<file path="src/rtl/reg_file_mp.sv">
`default_nettype none
// ============================================================================
// Module   : reg_file_mp
// Purpose  : Multi-port register file with registered reads and a hardware
//            clear sequencer that zeroes one entry per cycle after reset/CLR.
//            Optional macro REG_FILE_BYPASS_EN forwards same-edge write data.
// Revision : 1.0 - initial release
// ============================================================================
module reg_file_mp #(
   parameter int BITS     = 8,
   parameter int DEPTH    = 16,
   parameter int ADDR     = 4,
   parameter int RD_PORTS = 2,
   parameter int WR_PORTS = 2
) (
   input  logic                     clk,
   input  logic                     rst,
   input  logic [WR_PORTS-1:0]      WE,
   input  logic [WR_PORTS*ADDR-1:0] WA,
   input  logic [WR_PORTS*BITS-1:0] WD,
   input  logic [RD_PORTS-1:0]      RE,
   input  logic [RD_PORTS*ADDR-1:0] RA,
   output logic [RD_PORTS*BITS-1:0] RD,
   output logic [RD_PORTS-1:0]      RD_VALID,
   input  logic                     CLR,
   output logic                     BUSY,
   output logic                     WR_COLL
);

   localparam logic [ADDR:0]   c_DEPTH = (ADDR+1)'(DEPTH);
   localparam logic [ADDR-1:0] c_LAST  = ADDR'(DEPTH - 1);

   typedef enum logic [0:0] {
      S_IDLE  = 1'b0,
      S_CLEAR = 1'b1
   } state_t;

   state_t                   state_q, state_d;
   logic [ADDR-1:0]          cnt_q, cnt_d;
   logic [BITS-1:0]          mem_q [DEPTH];
   logic [RD_PORTS*BITS-1:0] rd_q, rd_d;
   logic [RD_PORTS-1:0]      rd_valid_q, rd_valid_d;
   logic                     wr_coll_q, wr_coll_d;
   logic                     w_idle;

   function automatic logic in_range(input logic [ADDR-1:0] a);
      return {1'b0, a} < c_DEPTH;
   endfunction

   assign w_idle = (state_q == S_IDLE);

   always_comb begin
      state_d = state_q;
      cnt_d   = cnt_q;
      case (state_q)
         S_IDLE: begin
            if (CLR) begin
               state_d = S_CLEAR;
               cnt_d   = '0;
            end
         end
         S_CLEAR: begin
            cnt_d = cnt_q + ADDR'(1);
            if (cnt_q == c_LAST) begin
               state_d = S_IDLE;
               cnt_d   = '0;
            end
         end
         default: begin
            state_d = S_CLEAR;
            cnt_d   = '0;
         end
      endcase
   end

   // The array has no reset; the sequencer zeroes it after every reset instead.
   always_ff @(posedge clk) begin
      if (state_q == S_CLEAR) begin
         mem_q[cnt_q] <= '0;
      end else begin
         for (int p = 0; p < WR_PORTS; p++) begin
            if (WE[p] && in_range(WA[p*ADDR +: ADDR]))
               mem_q[WA[p*ADDR +: ADDR]] <= WD[p*BITS +: BITS];
         end
      end
   end

   always_comb begin
      rd_d       = rd_q;
      rd_valid_d = '0;
      if (w_idle) begin
         for (int r = 0; r < RD_PORTS; r++) begin
            if (RE[r]) begin
               rd_valid_d[r]        = 1'b1;
               rd_d[r*BITS +: BITS] = '0;
               if (in_range(RA[r*ADDR +: ADDR])) begin
                  rd_d[r*BITS +: BITS] = mem_q[RA[r*ADDR +: ADDR]];
`ifdef REG_FILE_BYPASS_EN
                  // Ascending scan so the highest-indexed writer wins, matching the array.
                  for (int p = 0; p < WR_PORTS; p++) begin
                     if (WE[p] && (WA[p*ADDR +: ADDR] == RA[r*ADDR +: ADDR]))
                        rd_d[r*BITS +: BITS] = WD[p*BITS +: BITS];
                  end
`endif
               end
            end
         end
      end
   end

   generate
      if (WR_PORTS > 1) begin : g_coll
         assign wr_coll_d = w_idle & WE[0] & WE[1] &
                            (WA[0 +: ADDR] == WA[ADDR +: ADDR]);
      end else begin : g_no_coll
         assign wr_coll_d = 1'b0;
      end
   endgenerate

   always_ff @(posedge clk or posedge rst) begin
      if (rst) begin
         state_q    <= S_CLEAR;
         cnt_q      <= '0;
         rd_q       <= '0;
         rd_valid_q <= '0;
         wr_coll_q  <= 1'b0;
      end else begin
         state_q    <= state_d;
         cnt_q      <= cnt_d;
         rd_q       <= rd_d;
         rd_valid_q <= rd_valid_d;
         wr_coll_q  <= wr_coll_d;
      end
   end

   assign RD       = rd_q;
   assign RD_VALID = rd_valid_q;
   assign BUSY     = (state_q == S_CLEAR);
   assign WR_COLL  = wr_coll_q;

endmodule
`default_nettype wire

</file>
<file path="config.mk">
export PLATFORM = ihp-sg13g2
export DESIGN_NAME = reg_file_mp
export DESIGN_NICKNAME = d
export VERILOG_FILES = /design/src/rtl/reg_file_mp.sv
export SDC_FILE = /design/constraint.sdc
export NUM_CORES = 1
export LEC_CHECK = 0
export BUFFER_PORTS_ARGS = -buffer_cell sg13g2_buf_1
export CAP_MARGIN = 0
export CORE_MARGIN = 20
export CORE_UTILIZATION = 40
export DETAILED_ROUTE_END_ITERATION = 12
export PLACE_DENSITY_LB_ADDON = 0.12
export SLEW_MARGIN = 10
export SYNTH_ARGS = -nofsm -noshare
export SYNTH_HDL_FRONTEND = slang
export SYNTH_SLANG_ARGS = --single-unit
</file>
<file path="constraint.sdc">
create_clock -name clk -period 1.5 [get_ports clk]
set_clock_uncertainty 0.05 [all_clocks]
set_input_delay 0.3 -clock clk [delete_from_list [all_inputs] [get_ports clk]]
set_output_delay 0.3 -clock clk [all_outputs]
set_load 0.01 [all_outputs]
</file>
-- Word level (Yosys, flattened, before mapping)
Memories as Yosys holds them, arrays and structs flattened. A register that Yosys moved wholly into a read port is not among the register bits.
Cells that the tools add are included.
- bits in registers: 8
- latch bits: 0
- bits in writable memories: 128
- bits in read-only memories: 0
- bits of input ports: 39
- word-level logic and storage cells: 36
- memories kept: 1
- memories (memory ; depth ; bits a word ; rd ports ; clocked after Yosys merged registers in ; wr ports ; RTL line ; RTL):
    mem_q ; 16 ; 8 ; 2 ; 2 ; 2 ; 40 ; logic [BITS-1:0] mem_q [DEPTH];
- $add $sub $neg: 1
- multiply operators: 0
- divide/modulo/power cells: 0
- order comparisons: 0
- equal/unequal tests: 3
- shift-type cells: 0
- muxes and demuxes: 20
- bitwise operators: 4
- reductions and logical operators: 3
- operator list (operator ; count):
    2-to-1 mux 1 bit ; 13
    2-to-1 mux 4 bit ; 3
    2-to-1 mux 8 bit ; 1
    one-hot mux 4 bit (2 select lines) ; 1
    OR reduction 8 bit ; 1
    adder 4 x 1 -> 4 bit, second input constant ; 1
    == test 4 bit ; 1
    == test 4 bit, second input constant ; 1
    AND reduction 2 bit ; 2
    bitwise AND 1 bit ; 3
    2-to-1 mux 2 bit ; 1
    != test 2 bit, second input constant ; 1
    one-hot mux 1 bit (2 select lines) ; 1
    NOT 1 bit ; 1

-- Logic depth before layout (Yosys ltp)
Gate-level depths: netlist of the first run.
- depth in word-level cells: 5
- gate-level depth with buffers: 9
- gate-level depth less buffers: 6

-- Worst setup path before layout of the first run
No wires, ideal clock.
- path type: reg-to-reg
- start point: register state_q, in the netlist BUSY
- end point: memory mem_q[8][0]
- library setup time: 0.122 ns
- arrival: 1.148 ns
- data required time: 1.328 ns
- path slack: 0.180 ns
- cell stages (with the launch flop): 10
- buffers on the path: 4
- cell sequence: dfrbpq_1 -> buf_16 -> and2_2 -> buf_8 -> buf_16 -> mux2_2 -> nor2_2 -> buf_8 -> mux2_1 -> mux2_1
- RTL lines (element ; RTL line ; RTL):
    from (decl) ; 38 ; state_t state_q, state_d;
    from (signal assigned) ; 128 ; state_q <= state_d;
    to (decl) ; 40 ;

==> results.json, run 1 <==
{
  "htreeDepth": 5,
  "cts_tree": "built",
  "dieArea_um2": 65000,
  "synth_cell_type_count": 32,
  "ir_drop_mv": 7.70,
  "clk_pin_slew_worst_paths_ns": 0.03,
  "yosysMostFrequentCell": "mux2_1",
  "critPathSlowestCell": "and2_1",
  "grt_max_degree": 17,
  "port-buffer-count": 58,
  "power_uw": 17000,
  "final_hold_viol_count": 0,
  "cp_top_family": "simple AND/OR/NAND/NOR gates",
  "route.detailed.drc": 0,
  "num_vias": 7615,
  "syn_area_per_cell_um2": 19.7,
  "final_cell_area_um2": 21600,
  "clk_path_buf_depth": 3,
  "clock_latency_ns": 0.38,
  "fin_crit_ns": 1.41,
  "cp_num_buf_inv": 2,
  "grt_pass1_wl_mm": 63.7,
  "insertedDiodeCount": 0,
  "die_w_um": 255,
  "fp-row-count": 56,
  "worstSetupPathType": "reg -> reg",
  "placed_area_um2": 20100,
  "p_leak_uw": 1.62,
  "gp_congestion": 0.488,
  "worstMarginPinSlew_ns": 0.303,
  "violations": "max-fanout violations",
  "nets": 1260,
  "rsz0062_at_grt": "false",
  "setup-tns-final_ns": 0,
  "numCtsBuffers": 49,
  "antenna_found_initial": 0,
  "yosys_warnings": 1,
  "cts-root-buf": "buf_8",
  "drt-metal2-wl_mm": 20.7,
  "post-cts-setup-buffer-count": 0,
  "wl_per_cell_um": 35.3,
  "dp_hpwl_mm": 33.3,
  "synthCells": 936,
  "wl_metal3_mm": 21.2,
  "seq_area_frac_synth_pct": 40.3,
  "synth_top_area_cell": "dfrbpq_1",
  "finalCritPeriodShare_pct": 93.7,
  "clock_sinks": 152,
  "synthFlopType": "dfrbpq_1",
  "floorplan.initialDensity_pct": 40.7,
  "grt_pass1_vias": 8116,
  "drt-total-wl_mm": 43.3,
  "required_ns": 1.70,
  "vias_per_cell": 6.21,
  "synth-seq-cells": 152,
  "slowest_delay_ns": 0.25,
  "holdBufCountCts": 0,
  "fmax_mhz": 712,
  "synthTopCellsByArea": "dfrbpq_1 (40%), mux2_1 (27%), mux4_1 (5.8%)",
  "maxCapViolations": 0,
  "final-setup-viol-count": 0,
  "yosys-top-cells-count": "mux2_1 (272), dfrbpq_1 (152), nand2b_1 (73), o21ai_1 (63), nor2_1 (38)",
  "ios": 59,
  "worstHoldPathType": "in -> reg",
  "area_growth_pct": 17.0,
  "power.density_nw_per_um2": 785,
  "ant_nets": 0,
  "slew_violations": 0,
  "max-slew-margin-rel_pct": 87.9,
  "path_cells": "and2_2, buf_1, and2_1, buf_1, mux2_1, mux2_1",
  "wl_metal4_mm": 1.39,
  "status": "finished, violations left",
  "arrival_ns": 1.61,
  "fin_util_pct": 47.6,
  "grtUsageTotal_pct": 8.92,
  "critPathLaunchType": "register",
  "synth_top_area_share_pct": 40.3,
  "fp.dieH_um": 255,
  "critPathCaptureType": "register",
  "crit_fanout": 8,
  "tap_cells": 0,
  "core_um2": 45400,
  "drt_iter0_drc": 396,
  "drv_fanout": 1,
  "overflow": 0,
  "syn_area_um2": 18500,
  "dr.pass1.iters": 4,
  "drive_gt1_share_pct": 11.0
}
==> power breakdown <==
part	total (uW)	switching (uW)	internal (uW)
clock	4640	1470	3180
sequential	8210	781	7430
combinational	4120	1620	2500
total	17000	3870	13100
==> placed cells by master (no fill, tap or decap) <==
| master | instances |
|---|---|
| nor4_2 | 1 |
| nor2_2 | 5 |
| nor4_1 | 4 |
| buf_16 | 16 |
| a22oi_1 | 25 |
| mux2_1 | 272 |
| nand2b_1 | 73 |
| xnor2_1 | 2 |
| a21oi_1 | 11 |
| o21ai_1 | 63 |
| nor2b_1 | 8 |
| nand2_2 | 1 |
| dfrbpq_1 | 152 |
| buf_4 | 10 |
| or2_1 | 5 |
| xor2_1 | 4 |
| nand2_1 | 33 |
| inv_1 | 20 |
| mux4_1 | 28 |
| and2_2 | 1 |
| mux2_2 | 4 |
| a221oi_1 | 8 |
| tiehi | 128 |
| nand4_1 | 13 |
| nor3_1 | 13 |
| nand3_1 | 28 |
| buf_8 | 68 |
| buf_1 | 146 |
| nor2_1 | 38 |
| buf_2 | 27 |
| inv_2 | 2 |
| nand3b_1 | 1 |
| and2_1 | 17 |
==> cell families after synthesis <==
logic type / synth area share (%)
other cells: 0.0393
buf+inv: 9.17
xor+xnor: 0.471
mux: 32.9
flops: 40.3
simple gates: 11.4
compound gates: 5.73
==> final cells by class <==
| class | instances | area, um2 |
|---|---|---|
| Clock buffer | 49 | 1500 |
| Clock inverter | 8 | 43.5 |
| Fill cell | 2647 | 23800 |
| Inverter | 14 | 79.8 |
| Multi-Input combinational cell | 658 | 9350 |
| Sequential cell | 152 | 7450 |
| Tie cell | 128 | 929 |
| Timing Repair Buffer | 218 | 2280 |
==> worst register-to-register path: cells and delay by family, from the launching register on <==
family / cells / stage delay [ns]
DFF: 1 / 0.23
and+or+nand+nor: 2 / 0.44
muxes: 2 / 0.20
buffers and inverters: 2 / 0.35
==> metrics by stage <==
step	setup slack, ns	hold slack [ns]	cells
2_1_floorplan	0.180	0.250	1063
3_3_place_gp	0.0129	0.240	1170
3_5_place_dp	-0.0103	0.242	1170
4_1_cts	0.0736	0.0540	1227
5_1_grt	0.00307	0.0744	1227
6_report	0.0949	0.0724	1227
==> registers in the layout, summed over array words and instances, names as in the netlist <==
signal	flops
RD_VALID	2
RD	16
BUSY	1
WR_COLL	1
cnt_q	4
mem_q	128
==> final timing paths <==
path | startpoint | to | slack [ns] | depth (start not counted)
worst min register to register | RD[2] | RD[2] | 0.25 | 2
max in group asynchronous | rst | RD[8] | 0.92 | 4
worst max register to register | BUSY | mem_q[4][4] | 0.09 | 6
worst min-delay path | WE[1] | WR_COLL | 0.07 | 3
worst max-delay path | BUSY | mem_q[4][4] | 0.09 | 6
min in group asynchronous | rst | RD[11] | 0.24 | 3
==> repair_timing <==
item / 4_1_cts / 5_1_grt
endpoints found under the hold margin: 0 / 0
endpoints found under the setup margin: 0 / 9
resized for setup: 0 / 2
==> per-layer routing <==
metal | vias to the layer above | share of wire [%] | global-route usage, %
Metal4 | 0 | 3.2 | 0
Metal5 | - | 0 | 0
Metal3 | 175 | 49 | 15.6
Metal1 | 3924 | - | -
Metal2 | 3516 | 48 | 20.5
Note: power is estimated with default switching activity, not from simulation.
==> inputs of run 2 (changes only) <==
SETUP_SLACK_MARGIN = 0.4   (was default)
==> results.json, run 2 (synthesis gave the netlist of run 1 again) <==
{
  "area_growth_pct": 20.8,
  "antenna_found_initial": 0,
  "grt_pass1_vias": 8131,
  "fp.dieH_um": 255,
  "drt-metal2-wl_mm": 21.4,
  "htreeDepth": 5,
  "fin_crit_ns": 1.26,
  "core_um2": 45400,
  "grtUsageTotal_pct": 9.04,
  "worstSetupPathType": "reg -> reg",
  "maxCapViolations": 0,
  "fp-row-count": 56,
  "largest_reg_flops": 128,
  "dr.pass1.iters": 4,
  "ios": 59,
  "grt_max_degree": 17,
  "numCtsBuffers": 49,
  "regArea_um2": 7450,
  "clk_path_buf_depth": 3,
  "ir_drop_mv": 9.34,
  "violations": "max-fanout violations",
  "insertedDiodeCount": 0,
  "ant_nets": 0,
  "status": "finished, violations left",
  "overflow": 0,
  "rsz0062_at_grt": "true",
  "dp_hpwl_mm": 33.1,
  "fmax_mhz": 793,
  "layout_common_cells": "mux2_1 (272), dfrbpq_1 (149), buf_1 (139)",
  "fin_util_pct": 49.2,
  "final_common_cell": "mux2_1",
  "required_ns": 1.70,
  "clk_pin_slew_worst_paths_ns": 0.03,
  "final_hold_viol_count": 0,
  "regMostFlops": "mem_q",
  "cts-root-buf": "buf_8",
  "crit_fanout": 5,
  "multiInputGateArea_um2": 9460,
  "cts_tree": "built",
  "wl_metal4_mm": 1.17,
  "fill_cells": 2611,
  "tap_cells": 0,
  "critPathLaunchType": "register",
  "arrival_ns": 1.46,
  "worstMarginPinSlew_ns": 0.364,
  "dieArea_um2": 65000,
  "vias_per_cell": 6.13,
  "pre_cts_slack_ns": 0.0138,
  "num_vias": 7689,
  "drive_gt1_share_pct": 16.3,
  "p_leak_uw": 1.59,
  "slew_violations": 0,
  "grt_pass1_wl_mm": 64.2,
  "wl_per_cell_um": 35.3,
  "port-buffer-count": 58,
  "gp_congestion": 0.497,
  "finalCritPeriodShare_pct": 84.1,
  "fin_ws_ns": 0.239,
  "wl_metal3_mm": 21.6,
  "drt-total-wl_mm": 44.2,
  "nets": 1286,
  "route.detailed.drc": 0,
  "clock_sinks": 152,
  "drv_fanout": 1,
  "floorplan.initialDensity_pct": 40.7,
  "holdBufCountCts": 0,
  "clock_latency_ns": 0.37,
  "power.density_nw_per_um2": 777,
  "die_w_um": 255,
  "worstHoldPathType": "in -> reg",
  "critPathCaptureType": "register",
  "max-slew-margin-rel_pct": 85.5,
  "final-setup-viol-count": 0,
  "drt_iter0_drc": 409
}
-- run 2: per-stage QoR --
step	area (um2)	TNS, ns	hold slack [ns]	power, uW	instances
2_1_floorplan	19600	0	0.250	11300	1063
3_3_place_gp	20100	-0.0265	0.243	12400	1162
3_5_place_dp	20100	0	0.242	12400	1162
4_1_cts	22000	0	0.0796	17300	1235
5_1_grt	22300	0	0.0852	18100	1254
6_report	22300	0	0.0962	17400	1254
-- run 2: layout make-up --
type	instances	area share, %
Inverter	14	0.439
Tie cell	128	4.16
Multi-Input combinational cell	658	42.4
Timing Repair Buffer	244	12.7
Sequential cell	152	33.4
Clock buffer	50	6.77
Clock inverter	8	0.195
-- run 2: worst paths after layout --
check                            from          end  slack (ns)  depth (start not counted)
worst max-delay path             BUSY  mem_q[9][7]        0.24                          6
worst min-delay path              CLR     cnt_q[2]         0.1                          3
worst max register to register   BUSY  mem_q[9][7]        0.24                          6
worst min register to register  RD[5]        RD[5]        0.24                          2
max in group asynchronous         rst        RD[2]        0.88                          3
min in group asynchronous         rst        RD[4]        0.27                          2
-- run 2: where the power goes --
group | switching (uW) | total (uW) | internal, uW
clock network | 1510 | 4690 | 3190
logic | 1710 | 4450 | 2730
registers | 780 | 8210 | 7430
total | 4000 | 17400 | 13400
-- run 2: worst max-delay path, cell delays in order, from the launching register on --
cell and delay, ns:
dfrbpq_2 0.21, and2_2 0.15, mux2_2 0.23, buf_1 0.10, nor2_2 0.11, mux2_1 0.18, mux2_1 0.11
-- run 2: layer usage --
layer	global-route usage, %	vias to the layer above	share of wire [%]
Metal5	0	-	0.052
Metal2	20.7	3545	48
Metal3	15.9	157	49
Metal4	0.0468	2	2.6
Metal1	-	3985	-
-- run 2: timing repair --
item	4_1_cts	5_1_grt
hold endpoints to repair	0	0
gates cloned	0	0
gates resized for setup	42	39
setup endpoints to repair	143	142
setup buffers	15	19
pin swaps	18	17
==> inputs of run 3 (changes only) <==
clock period = 1.03 ns   (was 1.5 ns; I/O delays follow)
==> results.json, run 3 (synthesis gave the netlist of run 1 again) <==
{
  "gp_congestion": 0.490,
  "arrival_ns": 1.47,
  "multiInputGateArea_um2": 9550,
  "fp-row-count": 56,
  "finalCritPeriodShare_pct": 122,
  "hold_depth": 3,
  "clock_latency_ns": 0.38,
  "fin_util_pct": 52.4,
  "final_hold_viol_count": 1,
  "busiest_layer": "Metal2",
  "cts-root-buf": "buf_8",
  "dp_cells": 1251,
  "worstHoldPathType": "in -> reg",
  "antenna_found_initial": 0,
  "num_vias": 8062,
  "holdPathEnd": "RD_VALID[1]",
  "r2r_setup_slack_ns": -0.23,
  "floorplan.initialDensity_pct": 40.7,
  "fin_crit_ns": 1.26,
  "reg2reg_from": "BUSY",
  "insertedDiodeCount": 0,
  "clk_path_buf_depth": 3,
  "maxCapViolations": 0,
  "worstSetupPathType": "reg -> reg",
  "ios": 59,
  "largest_reg_flops": 128,
  "grtUsageTotal_pct": 9.31,
  "rsz0062_at_grt": "true",
  "violations": "negative hold slack, max-fanout violations, negative setup slack",
  "port-buffer-count": 58,
  "route.detailed.drc": 0,
  "hold_slack_ns": -0.0166,
  "critPathCaptureType": "register",
  "grt_pass1_vias": 8585,
  "clock_sinks": 152,
  "status": "finished, violations left",
  "power.density_nw_per_um2": 1100,
  "crit_fanout": 8,
  "wl_per_cell_um": 34.0,
  "fin_ws_ns": -0.231,
  "core_um2": 45400,
  "htreeDepth": 5,
  "power_uw": 26100,
  "cts_tree": "built",
  "tap_cells": 0,
  "grt_max_degree": 17,
  "fmax_mhz": 793,
  "max-slew-margin-rel_pct": 90.7,
  "grt_pass1_wl_mm": 66.6,
  "regMostFlops": "mem_q",
  "drv_fanout": 1,
  "r2r_end": "mem_q[14][7]",
  "ir_drop_mv": 20.4,
  "nets": 1376,
  "die_w_um": 255,
  "clk_pin_slew_worst_paths_ns": 0.03,
  "holdBufCountCts": 1,
  "required_ns": 1.24,
  "metal4_usage_pct": 0.261,
  "overflow": 0,
  "dieArea_um2": 65000,
  "p_leak_uw": 1.54,
  "final_cell_count_no_fill": 1344,
  "layout_common_cells": "mux2_1 (272), buf_1 (175), dfrbpq_1 (145)",
  "metal2_usage_pct": 20.8,
  "fp.dieH_um": 255,
  "vias_per_cell": 6.00,
  "numCtsBuffers": 49,
  "regArea_um2": 7460,
  "ant_nets": 0,
  "final_common_cell": "mux2_1",
  "slew_violations": 0,
  "area_growth_pct": 28.8,
  "final-setup-viol-count": 145,
  "fill_cells": 2495,
  "use_metal3_pct": 16.6,
  "worstMarginPinSlew_ns": 0.233,
  "rr_worst_depth": 7,
  "critPathLaunchType": "register",
  "dr.pass1.iters": 5,
  "drt_iter0_drc": 386,
  "hold_start": "RE[1]",
  "drive_gt1_share_pct": 20.8,
  "dp_hpwl_mm": 34.5,
  "drt-total-wl_mm": 45.7
}
-- run 3: cell types whose count changed in the layout (fill, tap and decap cells not counted), sizes merged --
cell	change
buf	+89
dlygate4sd3	+1
-- run 3: worst max-delay path: stages (launching register included) --
cell	delay, ns
dfrbpq_2	0.20
and2_2	0.14
mux2_2	0.22
buf_2	0.09
nor2_2	0.06
buf_8	0.11
mux2_1	0.17
mux2_1	0.11
-- run 3: layer usage --
metal	wire length [um]	vias to the layer above
Metal1	-	4164
Metal2	22000	3732
Metal3	22600	166
Metal4	1100	0
Metal5	0	-
-- run 3: cell type report --
type	instances	share of cell area, %
flip-flops and latches	152	31.3
inverters	14	0.404
clock inverters	8	0.183
multi-input cells	658	40.1
repair buffers	334	17.7
clock buffers	50	6.35
tie cells	128	3.90
-- run 3: worst max-delay path by stage --
stage / end / from / cells past startpoint / slack (ns)
after floorplan: mem_q[8][0] / BUSY / 9 / -0.26
final: mem_q[14][7] / BUSY / 7 / -0.23
after detailed placement: mem_q[2][6] / WE[0] / 8 / -0.36
after global placement: mem_q[9][6] / WE[0] / 8 / -0.35
after global routing: mem_q[8][7] / BUSY / 10 / -0.32
after CTS: mem_q[13][0] / BUSY / 7 / -0.25
-- run 3: what timing repair did --
action / in CTS / in global routing
resized for setup: 69 / 35
endpoints found under the setup margin: 172 / 172
pin swaps: 7 / 11
setup buffers: 20 / 14
hold endpoints to repair: 5 / 1
-- run 3: per-stage QoR --
step / setup slack [ns] / hold slack (ns) / cell area, um2 / TNS (ns)
floorplan: -0.260 / 0.250 / 20000 / -27.96
global placement: -0.347 / 0.239 / 21400 / -42.17
detailed placement: -0.364 / 0.239 / 21400 / -42.38
CTS: -0.248 / -0.0335 / 23400 / -27.20
global route: -0.324 / -0.0319 / 23800 / -37.77
finish: -0.231 / -0.0166 / 23800 / -26.38
-- run 3: where the power goes --
part           internal, uW  switching, uW
logic                  4550           2770
clock network          4640           2200
registers             10800           1060
total                 20000           6040
